===== config.mk =====
export PLATFORM = asap7
export DESIGN_NAME = ldpc_sparse_mult_arbiter
export DESIGN_NICKNAME = d
export VERILOG_FILES = /design/src/rtl/ldpc_sparse_mult_arbiter.sv
export SDC_FILE = /design/constraint.sdc
export NUM_CORES = 1
export LEC_CHECK = 0
export BUFFER_PORTS_ARGS = -buffer_cell BUFx3_ASAP7_75t_R
export CAP_MARGIN = 20
export CELL_PAD_IN_SITES_DETAIL_PLACEMENT = 1
export CELL_PAD_IN_SITES_GLOBAL_PLACEMENT = 1
export CORE_AREA = 1 1 23 23.2
export CORNER = BC
export DETAILED_ROUTE_END_ITERATION = 8
export DIE_AREA = 0 0 24 24.2
export GPL_ROUTABILITY_DRIVEN = 0
export MAX_ROUTING_LAYER = M5
export PLACE_DENSITY_LB_ADDON = 0.08
export SKIP_CTS_REPAIR_TIMING = 1
export SLEW_MARGIN = 5
export SYNTH_ARGS = -nofsm -noshare
export SYNTH_HDL_FRONTEND = slang
export SYNTH_SLANG_ARGS = --single-unit

===== constraint.sdc =====
# times in ps, capacitances in fF
create_clock -name i_clock -period 550 [get_ports i_clock]
set_input_delay 82.5 -clock i_clock [delete_from_list [all_inputs] [get_ports i_clock]]
set_output_delay 82.5 -clock i_clock [all_outputs]
set_load 1 [all_outputs]

===== src/rtl/ldpc_sparse_mult_arbiter.sv =====
// Round-robin scheduler sharing one LDPC sparse-multiply engine between N_REQ lanes.
// An in-flight tag FIFO records block ownership so engine output returns to its issuer.
module ldpc_sparse_mult_arbiter #(
   parameter int WIDTH        = 96,
   parameter int N_REQ        = 4,
   parameter int IN_BEATS     = 1,
   parameter int OUT_BEATS    = 11,
   parameter int MAX_INFLIGHT = 2
) (
   input  logic                             i_clock,
   input  logic                             i_reset,
   input  logic [N_REQ*WIDTH-1:0]           i_req_data,
   input  logic [N_REQ-1:0]                 i_req_valid,
   output logic [N_REQ-1:0]                 o_req_ready,
   output logic [WIDTH-1:0]                 o_eng_data,
   output logic                             o_eng_valid,
   input  logic                             i_eng_ready,
   input  logic [WIDTH-1:0]                 i_eng_data,
   input  logic                             i_eng_valid,
   output logic                             o_eng_ready,
   output logic [WIDTH-1:0]                 o_rsp_data,
   output logic [N_REQ-1:0]                 o_rsp_valid,
   input  logic [N_REQ-1:0]                 i_rsp_ready,
   output logic                             o_rsp_last,
   output logic [$clog2(MAX_INFLIGHT+1)-1:0] o_inflight,
   output logic                             o_err_orphan
);

   localparam int PW  = (N_REQ > 1) ? $clog2(N_REQ) : 1;
   localparam int ICW = (IN_BEATS > 1) ? $clog2(IN_BEATS) : 1;
   localparam int OCW = (OUT_BEATS > 1) ? $clog2(OUT_BEATS) : 1;
   localparam int FPW = (MAX_INFLIGHT > 1) ? $clog2(MAX_INFLIGHT) : 1;
   localparam int IFW = $clog2(MAX_INFLIGHT+1);

   typedef enum logic {ISS_ARB, ISS_LOCKED} iss_state_t;

   iss_state_t       state;
   logic [PW-1:0]    rr_ptr;
   logic [PW-1:0]    lock_lane;
   logic [ICW-1:0]   in_cnt;
   logic [OCW-1:0]   out_cnt;
   logic [PW-1:0]    tag_mem [MAX_INFLIGHT];
   logic [FPW-1:0]   wr_ptr;
   logic [FPW-1:0]   rd_ptr;
   logic [IFW-1:0]   count;
   logic             err_orphan;

   logic [PW-1:0]    cand;
   logic             cand_ok;
   logic [PW-1:0]    head;
   logic             fifo_empty;
   logic             rsp_hs;
   logic             pop;
   logic             push;
   logic             space;
   logic [PW-1:0]    iss_lane;
   logic             iss_valid;
   logic             iss_hs;

   function automatic logic [PW-1:0] lane_at(input logic [PW-1:0] base, input int off);
      int s;
      s = int'(base) + off;
      if (s >= N_REQ) s = s - N_REQ;
      return PW'(s);
   endfunction

   function automatic logic [PW-1:0] next_lane(input logic [PW-1:0] l);
      return (l == PW'(N_REQ-1)) ? '0 : l + 1'b1;
   endfunction

   function automatic logic [FPW-1:0] next_slot(input logic [FPW-1:0] p);
      return (p == FPW'(MAX_INFLIGHT-1)) ? '0 : p + 1'b1;
   endfunction

   always_comb begin
      cand    = '0;
      cand_ok = 1'b0;
      for (int i = 0; i < N_REQ; i++) begin
         if (!cand_ok && i_req_valid[lane_at(rr_ptr, i)]) begin
            cand_ok = 1'b1;
            cand    = lane_at(rr_ptr, i);
         end
      end
   end

   assign fifo_empty = (count == '0);
   assign head       = tag_mem[rd_ptr];
   assign rsp_hs     = !i_reset && i_eng_valid && !fifo_empty && i_rsp_ready[head];
   assign pop        = rsp_hs && (out_cnt == OCW'(OUT_BEATS-1));
   // A pop in the same cycle frees the slot, so a full FIFO can still accept a push.
   assign space      = (count < IFW'(MAX_INFLIGHT)) || pop;

   always_comb begin
      if (state == ISS_ARB) begin
         iss_lane  = cand;
         iss_valid = cand_ok && space;
      end else begin
         iss_lane  = lock_lane;
         iss_valid = i_req_valid[lock_lane];
      end
   end

   always_comb begin
      o_req_ready = '0;
      if (!i_reset) begin
         if (state == ISS_ARB) begin
            if (cand_ok) o_req_ready[cand] = i_eng_ready && space;
         end else begin
            o_req_ready[lock_lane] = i_eng_ready;
         end
      end
   end

   assign o_eng_valid = !i_reset && iss_valid;
   assign o_eng_data  = i_req_data[iss_lane*WIDTH +: WIDTH];
   assign iss_hs      = o_eng_valid && i_eng_ready;
   assign push        = iss_hs && (state == ISS_ARB);

   always_comb begin
      o_rsp_valid = '0;
      if (!i_reset && i_eng_valid && !fifo_empty) o_rsp_valid[head] = 1'b1;
   end

   // With no owner the engine beat is swallowed so the engine cannot wedge.
   assign o_eng_ready  = i_reset ? 1'b0 : (fifo_empty ? i_eng_valid : i_rsp_ready[head]);
   assign o_rsp_data   = i_eng_data;
   assign o_rsp_last   = (out_cnt == OCW'(OUT_BEATS-1));
   assign o_inflight   = count;
   assign o_err_orphan = err_orphan;

   always_ff @(posedge i_clock) begin
      if (i_reset) begin
         state      <= ISS_ARB;
         rr_ptr     <= '0;
         lock_lane  <= '0;
         in_cnt     <= '0;
         out_cnt    <= '0;
         wr_ptr     <= '0;
         rd_ptr     <= '0;
         count      <= '0;
         err_orphan <= 1'b0;
      end else begin
         case (state)
            ISS_ARB: begin
               if (iss_hs) begin
                  rr_ptr <= next_lane(cand);
                  if (IN_BEATS > 1) begin
                     state     <= ISS_LOCKED;
                     lock_lane <= cand;
                     in_cnt    <= ICW'(1);
                  end
               end
            end
            ISS_LOCKED: begin
               if (iss_hs) begin
                  if (in_cnt == ICW'(IN_BEATS-1)) begin
                     state  <= ISS_ARB;
                     in_cnt <= '0;
                  end else begin
                     in_cnt <= in_cnt + 1'b1;
                  end
               end
            end
            default: state <= ISS_ARB;
         endcase

         if (push) begin
            tag_mem[wr_ptr] <= cand;
            wr_ptr          <= next_slot(wr_ptr);
         end

         if (rsp_hs) out_cnt <= pop ? '0 : out_cnt + 1'b1;
         if (pop) rd_ptr <= next_slot(rd_ptr);

         case ({push, pop})
            2'b10:   count <= count + 1'b1;
            2'b01:   count <= count - 1'b1;
            default: count <= count;
         endcase

         if (i_eng_valid && fifo_empty) err_orphan <= 1'b1;
      end
   end

endmodule

===== asap7_excerpts/config.mk =====
# Some lines of asap7/config.mk
# A value set with ?= is a default, which the design's own settings replace.
export DONT_USE_CELLS          = *x1p*_ASAP7* *xp*_ASAP7*
export DONT_USE_CELLS          += SDF* ICG*
export IO_PLACER_H             ?= M4
export IO_PLACER_V             ?= M5
export PLACE_DENSITY ?= 0.60
export MIN_ROUTING_LAYER       ?= M2
export MIN_CLK_ROUTING_LAYER   ?= M4
export MAX_ROUTING_LAYER       ?= M7

===== asap7_excerpts/tech.lef =====
# Some lines of asap7/lef/asap7_tech_1x_201209.lef
LAYER M2
  TYPE ROUTING ;
  DIRECTION HORIZONTAL ;
  WIDTH 0.018 ;
  PITCH 0.045 0.036 ;
END M2
LAYER M3
  TYPE ROUTING ;
  DIRECTION VERTICAL ;
  PITCH 0.036 ;
  WIDTH 0.018 ;
END M3
LAYER M4
  TYPE ROUTING ;
  DIRECTION HORIZONTAL ;
  PITCH 0.048 ;
  WIDTH 0.024 ;
END M4
LAYER M5
  TYPE ROUTING ;
  DIRECTION VERTICAL ;
  PITCH 0.048 ;
  WIDTH 0.024 ;
END M5
LAYER M6
  TYPE ROUTING ;
  DIRECTION HORIZONTAL ;
  PITCH 0.064 ;
  WIDTH 0.032 ;
END M6
LAYER M7
  TYPE ROUTING ;
  DIRECTION VERTICAL ;
  PITCH 0.064 ;
  WIDTH 0.032 ;
  TYPE ROUTING ;
  DIRECTION VERTICAL ;
END M7
# Some lines of asap7/lef/asap7sc7p5t_28_R_1x_220121a.lef
SITE asap7sc7p5t
  CLASS CORE ;
  SIZE 0.054 BY 0.270 ;
END asap7sc7p5t

===== asap7_excerpts/setRC.tcl =====
# Some lines of asap7/setRC.tcl
# kohm/um and fF/um, for estimates until the routed wires are extracted.
set_layer_rc -layer M2 -resistance 4.62311E-02 -capacitance 1.84542E-01
set_layer_rc -layer M3 -resistance 3.63251E-02 -capacitance 1.53955E-01
set_layer_rc -layer M4 -resistance 2.03083E-02 -capacitance 1.89434E-01
set_layer_rc -layer M5 -resistance 1.93005E-02 -capacitance 1.71593E-01
set_layer_rc -layer M6 -resistance 1.18619E-02 -capacitance 1.76146E-01
set_layer_rc -layer M7 -resistance 1.25311E-02 -capacitance 1.47030E-01
set_wire_rc -signal -resistance 3.23151E-02 -capacitance 1.73323E-01
set_wire_rc -clock -resistance 5.13971E-02 -capacitance 1.44549E-01

===== asap7_excerpts/cells.lib =====
/* Parts of the Liberty data used for synthesis and timing (excerpt, values as in the source). It
   holds, for a selection of cell families, the type with the most total area after synthesis. Some
   cells of the worst setup path after synthesis are included. Some of that path's arcs have their
   delay table, with only the index points near the path's slews and loads. Of an arc's conditions,
   only those that set its delay on the path are kept. Units and nominal conditions, the same in
   each file, are given once. Everything else is left out. */
/* asap7/lib/NLDM/asap7sc7p5t_AO_RVT_FF_nldm_211120.lib.gz */
library (asap7sc7p5t_AO_RVT_FF_nldm_211120) {
  delay_model : table_lookup;
  capacitive_load_unit (1,ff);
  leakage_power_unit : "1pW";
  time_unit : "1ps";
  voltage_unit : "1V";
  input_threshold_pct_fall : 50;
  input_threshold_pct_rise : 50;
  nom_temperature : 0;
  nom_voltage : 0.77;
  output_threshold_pct_fall : 50;
  output_threshold_pct_rise : 50;
  slew_lower_threshold_pct_fall : 10;
  slew_lower_threshold_pct_rise : 10;
  slew_upper_threshold_pct_fall : 90;
  slew_upper_threshold_pct_rise : 90;
  operating_conditions (PVT_0P77V_0C) {
    process : 1;
    temperature : 0;
    voltage : 0.77;
  }
  lu_table_template (delay_template_7x7_x1) {
    variable_1 : input_net_transition;
    variable_2 : total_output_net_capacitance;
  }
  cell (AO221x1_ASAP7_75t_R) {
    area : 0.1458;
    leakage_power () {
      value : 77.6341;
    }
    pin (Y) {
      direction : output;
      function : "(A1 * A2) + (B1 * B2) + (C)";
      max_capacitance : 46.08;
    }
    pin (A1) {
      direction : input;
      capacitance : 0.524398;
    }
    pin (A2) {
      direction : input;
      capacitance : 0.490212;
    }
    pin (B1) {
      direction : input;
      capacitance : 0.570435;
    }
    pin (B2) {
      direction : input;
      capacitance : 0.537586;
    }
    pin (C) {
      direction : input;
      capacitance : 0.534412;
    }
  }
  cell (AO32x1_ASAP7_75t_R) {
    area : 0.11664;
    pin (Y) {
      direction : output;
      function : "(A1 * A2 * A3) + (B1 * B2)";
      max_capacitance : 46.08;
      timing () {
        related_pin : "B1";
        timing_sense : positive_unate;
        timing_type : combinational;
        when : "(A1 * A2 * !A3 * B2)";
        cell_fall (delay_template_7x7_x1) {
          index_1 ("5, 10");
          index_2 ("0.72, 1.44, 2.88");
          values ( \
            "20.4311, 22.8672, 26.9813", \
            "21.7358, 24.1981, 28.2935" \
          );
        }
      }
    }
    pin (A1) {
      direction : input;
      capacitance : 0.555933;
    }
    pin (A2) {
      direction : input;
      capacitance : 0.469737;
    }
    pin (A3) {
      direction : input;
      capacitance : 0.517448;
    }
    pin (B1) {
      direction : input;
      capacitance : 0.485909;
    }
    pin (B2) {
      direction : input;
      capacitance : 0.443089;
    }
  }
  cell (AOI21x1_ASAP7_75t_R) {
    area : 0.11664;
    pin (Y) {
      direction : output;
      function : "(!A1 * !B) + (!A2 * !B)";
      max_capacitance : 23.04;
      timing () {
        related_pin : "B";
        timing_sense : negative_unate;
        timing_type : combinational;
        when : "(A1 * !A2)";
        cell_rise (delay_template_7x7_x1) {
          index_1 ("10, 20");
          index_2 ("5.76, 11.52, 23.04");
          values ( \
            "22.0752, 36.696, 65.8836", \
            "25.2913, 39.8242, 68.9943" \
          );
        }
      }
    }
    pin (A1) {
      direction : input;
      capacitance : 1.23979;
    }
    pin (A2) {
      direction : input;
      capacitance : 1.08977;
    }
    pin (B) {
      direction : input;
      capacitance : 1.24162;
    }
  }
}
/* asap7/lib/NLDM/asap7sc7p5t_INVBUF_RVT_FF_nldm_220122.lib.gz */
library (asap7sc7p5t_INVBUF_RVT_FF_nldm_211120) {
  lu_table_template (delay_template_7x7_x1) {
    variable_1 : input_net_transition;
    variable_2 : total_output_net_capacitance;
  }
  cell (BUFx2_ASAP7_75t_R) {
    area : 0.0729;
    leakage_power () {
      value : 86.9786;
    }
    pin (Y) {
      direction : output;
      function : "A";
      max_capacitance : 92.16;
    }
    pin (A) {
      direction : input;
      capacitance : 0.577042;
    }
  }
  cell (BUFx4f_ASAP7_75t_R) {
    area : 0.11664;
    pin (Y) {
      direction : output;
      function : "A";
      max_capacitance : 184.32;
      timing () {
        related_pin : "A";
        timing_sense : positive_unate;
        timing_type : combinational;
        cell_rise (delay_template_7x7_x1) {
          index_1 ("5, 10, 20, 40, 80");
          index_2 ("2.88, 5.76, 11.52");
          values ( \
            "12.3425, 14.6753, 18.7598", \
            "13.8758, 16.171, 20.2855", \
            "16.5135, 18.815, 22.9114", \
            "20.0382, 22.4149, 26.6022", \
            "24.6329, 27.1057, 31.3138" \
          );
        }
      }
    }
    pin (A) {
      direction : input;
      capacitance : 1.08995;
    }
  }
  cell (INVx1_ASAP7_75t_R) {
    area : 0.04374;
    pin (Y) {
      direction : output;
      function : "!A";
      max_capacitance : 46.08;
      timing () {
        related_pin : "A";
        timing_sense : negative_unate;
        timing_type : combinational;
        cell_fall (delay_template_7x7_x1) {
          index_1 ("5, 10");
          index_2 ("0.72, 1.44, 2.88");
          values ( \
            "4.69356, 6.37879, 9.72935", \
            "5.91043, 7.93671, 11.3697" \
          );
        }
      }
    }
    pin (A) {
      direction : input;
      capacitance : 0.683716;
    }
  }
}
/* asap7/lib/NLDM/asap7sc7p5t_OA_RVT_FF_nldm_211120.lib.gz */
library (asap7sc7p5t_OA_RVT_FF_nldm_211120) {
  lu_table_template (delay_template_7x7_x1) {
    variable_1 : input_net_transition;
    variable_2 : total_output_net_capacitance;
  }
  cell (OA21x2_ASAP7_75t_R) {
    area : 0.10206;
    leakage_power () {
      value : 118.393;
    }
    pin (Y) {
      direction : output;
      function : "(A1 * B) + (A2 * B)";
      max_capacitance : 92.16;
      timing () {
        related_pin : "B";
        timing_sense : positive_unate;
        timing_type : combinational;
        when : "(A1 * !A2)";
        cell_rise (delay_template_7x7_x1) {
          index_1 ("5, 10");
          index_2 ("1.44, 2.88");
          values ( \
            "16.2206, 18.7715", \
            "17.1387, 19.688" \
          );
        }
      }
    }
    pin (A1) {
      direction : input;
      capacitance : 0.618357;
    }
    pin (A2) {
      direction : input;
      capacitance : 0.64849;
    }
    pin (B) {
      direction : input;
      capacitance : 0.636321;
    }
  }
}
/* asap7/lib/NLDM/asap7sc7p5t_SIMPLE_RVT_FF_nldm_211120.lib.gz */
library (asap7sc7p5t_SIMPLE_RVT_FF_nldm_250407) {
  lu_table_template (delay_template_7x7) {
    variable_1 : input_net_transition;
    variable_2 : total_output_net_capacitance;
  }
  cell (AND3x1_ASAP7_75t_R) {
    area : 0.08748;
    cell_leakage_power : 64.4823;
    leakage_power () {
      value : 64.4823;
    }
    pin (Y) {
      direction : output;
      function : "(A * B * C)";
      max_capacitance : 46.08;
      timing () {
        related_pin : "C";
        timing_sense : positive_unate;
        timing_type : combinational;
        cell_rise (delay_template_7x7) {
          index_1 ("5, 10, 20, 40");
          index_2 ("0.72, 1.44, 2.88");
          values ( \
            "17.1344, 19.7394, 24.1915", \
            "17.804, 20.4043, 24.8589", \
            "19.0026, 21.6116, 26.0782", \
            "20.7297, 23.4116, 27.9541" \
          );
        }
      }
    }
    pin (A) {
      direction : input;
      capacitance : 0.653322;
    }
    pin (B) {
      direction : input;
      capacitance : 0.612447;
    }
    pin (C) {
      direction : input;
      capacitance : 0.645417;
    }
  }
}

Cells and area after synthesis, for the excerpt's cell types
{"cell_type": "AO221x1", "count": 96, "area_um2": 13.997}
{"cell_type": "BUFx2", "count": 169, "area_um2": 12.320}
{"cell_type": "OA21x2", "count": 105, "area_um2": 10.716}
{"cell_type": "AND3x1", "count": 111, "area_um2": 9.710}
{"cell_type": "INVx1", "count": 25, "area_um2": 1.094}
{"cell_type": "AOI21x1", "count": 4, "area_um2": 0.467}
{"cell_type": "BUFx4f", "count": 4, "area_um2": 0.467}
{"cell_type": "AO32x1", "count": 1, "area_um2": 0.117}
{"cell_type": "other types (17)", "count": 291, "area_um2": 29.874}
{"cell_type": "total", "count": 806, "area_um2": 78.761}

Slew, load and delay along the worst setup path after synthesis
No wires, ideal clock.
{"block": "synth_path_start", "path_type": "input port to output port", "port_arrival_ps": 82.5}
{"cell_type": "INVx1", "pins": "A -> Y", "edges": "rise -> fall", "in_slew_ps": 0.0, "fanout": 3, "load_cap_fF": 2.33, "cell_delay_ps": 6.8}
{"cell_type": "AO21x1", "pins": "B -> Y", "edges": "fall -> fall", "in_slew_ps": 12.1, "fanout": 1, "load_cap_fF": 0.49, "cell_delay_ps": 15.8}
{"cell_type": "AO32x1", "pins": "B1 -> Y", "edges": "fall -> fall", "in_slew_ps": 6.6, "fanout": 2, "load_cap_fF": 1.87, "cell_delay_ps": 24.5}
{"cell_type": "AOI21x1", "pins": "B -> Y", "edges": "fall -> rise", "in_slew_ps": 14.2, "fanout": 9, "load_cap_fF": 7.46, "cell_delay_ps": 27.7}
{"cell_type": "BUFx4f", "pins": "A -> Y", "edges": "rise -> rise", "in_slew_ps": 48.1, "fanout": 10, "load_cap_fF": 7.43, "cell_delay_ps": 24.6}
{"cell_type": "BUFx4f", "pins": "A -> Y", "edges": "rise -> rise", "in_slew_ps": 15.2, "fanout": 10, "load_cap_fF": 6.45, "cell_delay_ps": 18.1}
{"cell_type": "AND3x1", "pins": "C -> Y", "edges": "rise -> rise", "in_slew_ps": 12.9, "fanout": 1, "load_cap_fF": 0.53, "cell_delay_ps": 17.5}
{"cell_type": "AO221x1", "pins": "C -> Y", "edges": "rise -> rise", "in_slew_ps": 8.3, "fanout": 1, "load_cap_fF": 0.64, "cell_delay_ps": 14.3}
{"cell_type": "OA21x2", "pins": "B -> Y", "edges": "rise -> rise", "in_slew_ps": 9.3, "fanout": 1, "load_cap_fF": 1.00, "cell_delay_ps": 16.2}
{"block": "synth_capture", "t_arrival_ps": 248.0, "required_ps": 467.5, "setup_slack_ps": 219.5}

==> results.py <==
metrics = {
    "run_status": {
        "status": "complete, no violations",
    },
    "cts": {
        "cts.sinks": 17,
        "htreeDepth": 1,
        "cts_root_buffer": "BUFx8",
        "cts_buffers": 3,
        "insertion_delay_ps": 34,
        "clock_path_buffers": 2,
        "clk_pin_slew_ps": 11,
        "cts_tree": "done",
    },
    "final_layout": {
        "drive_above_1_share": 0.652,
        "finalNonFillerCells": 1306,
        "area_growth_pct": 47.4,
        "seq_area_sq_um": 4.99,
        "diodes": 0,
        "nFillCells": 2653,
        "fin_nets": 1637,
        "multiInputGateArea_sq_um": 59.0,
    },
    "power": {
        "power_density_mw_per_mm2": 5110,
        "leakagePower_nw": 75.7,
        "ir_drop_mv": 1.37,
    },
    "critical_path": {
        "cp_slowest_cell": "AND2x2",
        "worst-path-buf-inv": 4,
        "worstSetupStartpointType": "primary input",
        "crit_arrival_ps": 369,
        "path_max_fanout": 119,
        "r2r-start": "state",
        "worstPathRequired_ps": 468,
        "end_kind": "output port",
        "cp_slowest_stage_delay_ps": 49,
        "crit_path_start": "i_req_valid[3]",
        "crit_type": "in2out",
        "crit_family": "compound AO/OA/AOI/OAI gates",
        "cp_cell_sequence": "BUFx3 -> INVx1 -> AO21x1 -> AO32x1 -> AOI21x1 -> BUFx6f -> AND2x2 -> AO21x1 -> OA21x2 -> BUFx3",
    },
    "timing": {
        "fmax_mhz": 2220,
        "fin_crit_sh": 0.820,
        "setup_tns_ps": 0,
        "rsz0062_at_grt": "false",
        "setup_viol": 0,
        "drv_slew": 0,
        "worstMarginPinSlew_ps": 287,
        "clock_skew_ps": 1.15,
        "fin_crit_ps": 451,
        "slew_headroom": 0.104,
        "hold_viol": 0,
    },
    "logic_synthesis": {
        "ys_ff_latch": 17,
        "synthCells": 806,
        "async_flop_share": 0,
        "synth_area_sq_um": 78.8,
        "synth_cell_type_count": 25,
        "synth_common_cells": "169 x BUFx2, 112 x AO21x1, 111 x AND3x1",
        "seq_area_frac_synth": 0.0629,
        "yosys.area.top_type": "AO221x1",
        "yosysMostFrequentCell": "BUFx2",
        "synth_ff_type": "DFFHQNx1",
        "syn_area_per_cell_sq_um": 0.0977,
        "ys_warn_count": 1,
        "synthDominantCellAreaShare": 0.178,
        "synth.area.top_cells": "AO221x1 18%, BUFx2 16%, OA21x2 14%, AO21x1 12%, AND3x1 12%",
        "synth_nets": 1298,
    },
    "detailed_routing": {
        "top_layer_used": "M5",
        "totalWireLength_um": 4810,
        "num_vias": 9648,
        "drt-m2-wl_um": 1640,
        "ant_nets": 0,
        "drc": 0,
        "route.m3.wl_um": 1860,
        "wl_m4_um": 618,
        "drtIter0Drc": 267,
        "routed_via_density": 7.39,
        "dr.pass1.iters": 4,
        "wl_per_cell_um": 3.68,
    },
    "floorplanning": {
        "core-area_sq_um": 479,
        "pin_count": 698,
        "die_x_um": 24,
        "num_rows": 81,
        "initial_utilization": 0.164,
        "die_y_um": 24.2,
        "die_area_sq_um": 581,
    },
    "placed_design": {
        "hpwl_um": 3830,
        "dpl.cell_count": 1302,
        "numPortBuffers": 505,
    },
    "grt": {
        "grt_pass1_vias": 9199,
        "grt_max_degree": 120,
        "overflow": 0,
        "track_usage": 0.122,
        "grt_pass1_wl_um": 6530,
    },
    "worst_hold_path": {
        "min_from": "o_err_orphan",
        "hold_class": "reg2reg",
    },
    "flow_run": {
        "drv_cap": 0,
    },
}
[through the flow]
stage	total power, W	setup WS (ps)	hold WS (ps)	util	area (sq um)
finish	0.000593	98.8	36.9	0.242	116
global route	0.000619	88.1	38.1	0.242	116
CTS	0.000597	135	37.2	0.242	116
detailed placement	0.000552	148	36.8	0.241	116
global placement	0.000554	147	36.6	0.241	116
floorplan	0.000368	219	35.2	-	78.8
[worst paths after layout]
path | endpoint | slack, ps | depth (start not counted)
min reg2reg | o_err_orphan | 37 | 1
max reg2reg | tag_mem[0][0] | 268 | 6
max | o_eng_data[89] | 99 | 10
min | o_err_orphan | 37 | 1
[state kept, by name (all words and copies together), names as in the netlist, named ones only]
name and count:
state 1, rd_ptr 1, out_cnt 4, tag_mem 4, rr_ptr 2, o_inflight 2
wr_ptr 1, o_err_orphan 1
[area by class of cell]
class                           count  area share
Timing Repair Buffer              518       0.393
Sequential cell                    17      0.0429
Inverter                           25     0.00942
Tap cell                          162      0.0407
Clock buffer                        4     0.00515
Multi-Input combinational cell    580       0.508
[routing by layer]
| metal | GRT usage | vias up |
|---|---|---|
| M1 | - | 3551 |
| M2 | 0.175 | 4799 |
| M3 | 0.162 | 759 |
| M4 | 0.0575 | 539 |
| M5 | 0.0720 | 0 |
| M6 | - | 0 |
| M7 | - | - |
[logic make-up (layout without fill, tap and decap cells)]
logic type | count (synthesis) | after routing | share of synthesized area
compound gates | 328 | 328 | 0.462
simple gates | 248 | 248 | 0.278
buf+inv | 209 | 547 | 0.188
flops | 17 | 17 | 0.0629
xor+xnor | 4 | 4 | 0.00815
[power by group]
part	switching, W	total, W	internal (W)
registers	0.00000626	0.0000605	0.0000542
clock network	0.0000165	0.0000435	0.0000271
logic	0.000181	0.000489	0.000308
[layout by cell type (no fill, tap or decap), drive strengths merged, types with 6 or more instances in the layout]
cell,instances
AO21,112
OA21,105
INV,25
DFFHQN,17
AND4,6
BUF,522
AND3,111
AO221,96
AND2,107
NAND2,8
OR3,7
Power figures use the tool's default switching activity.
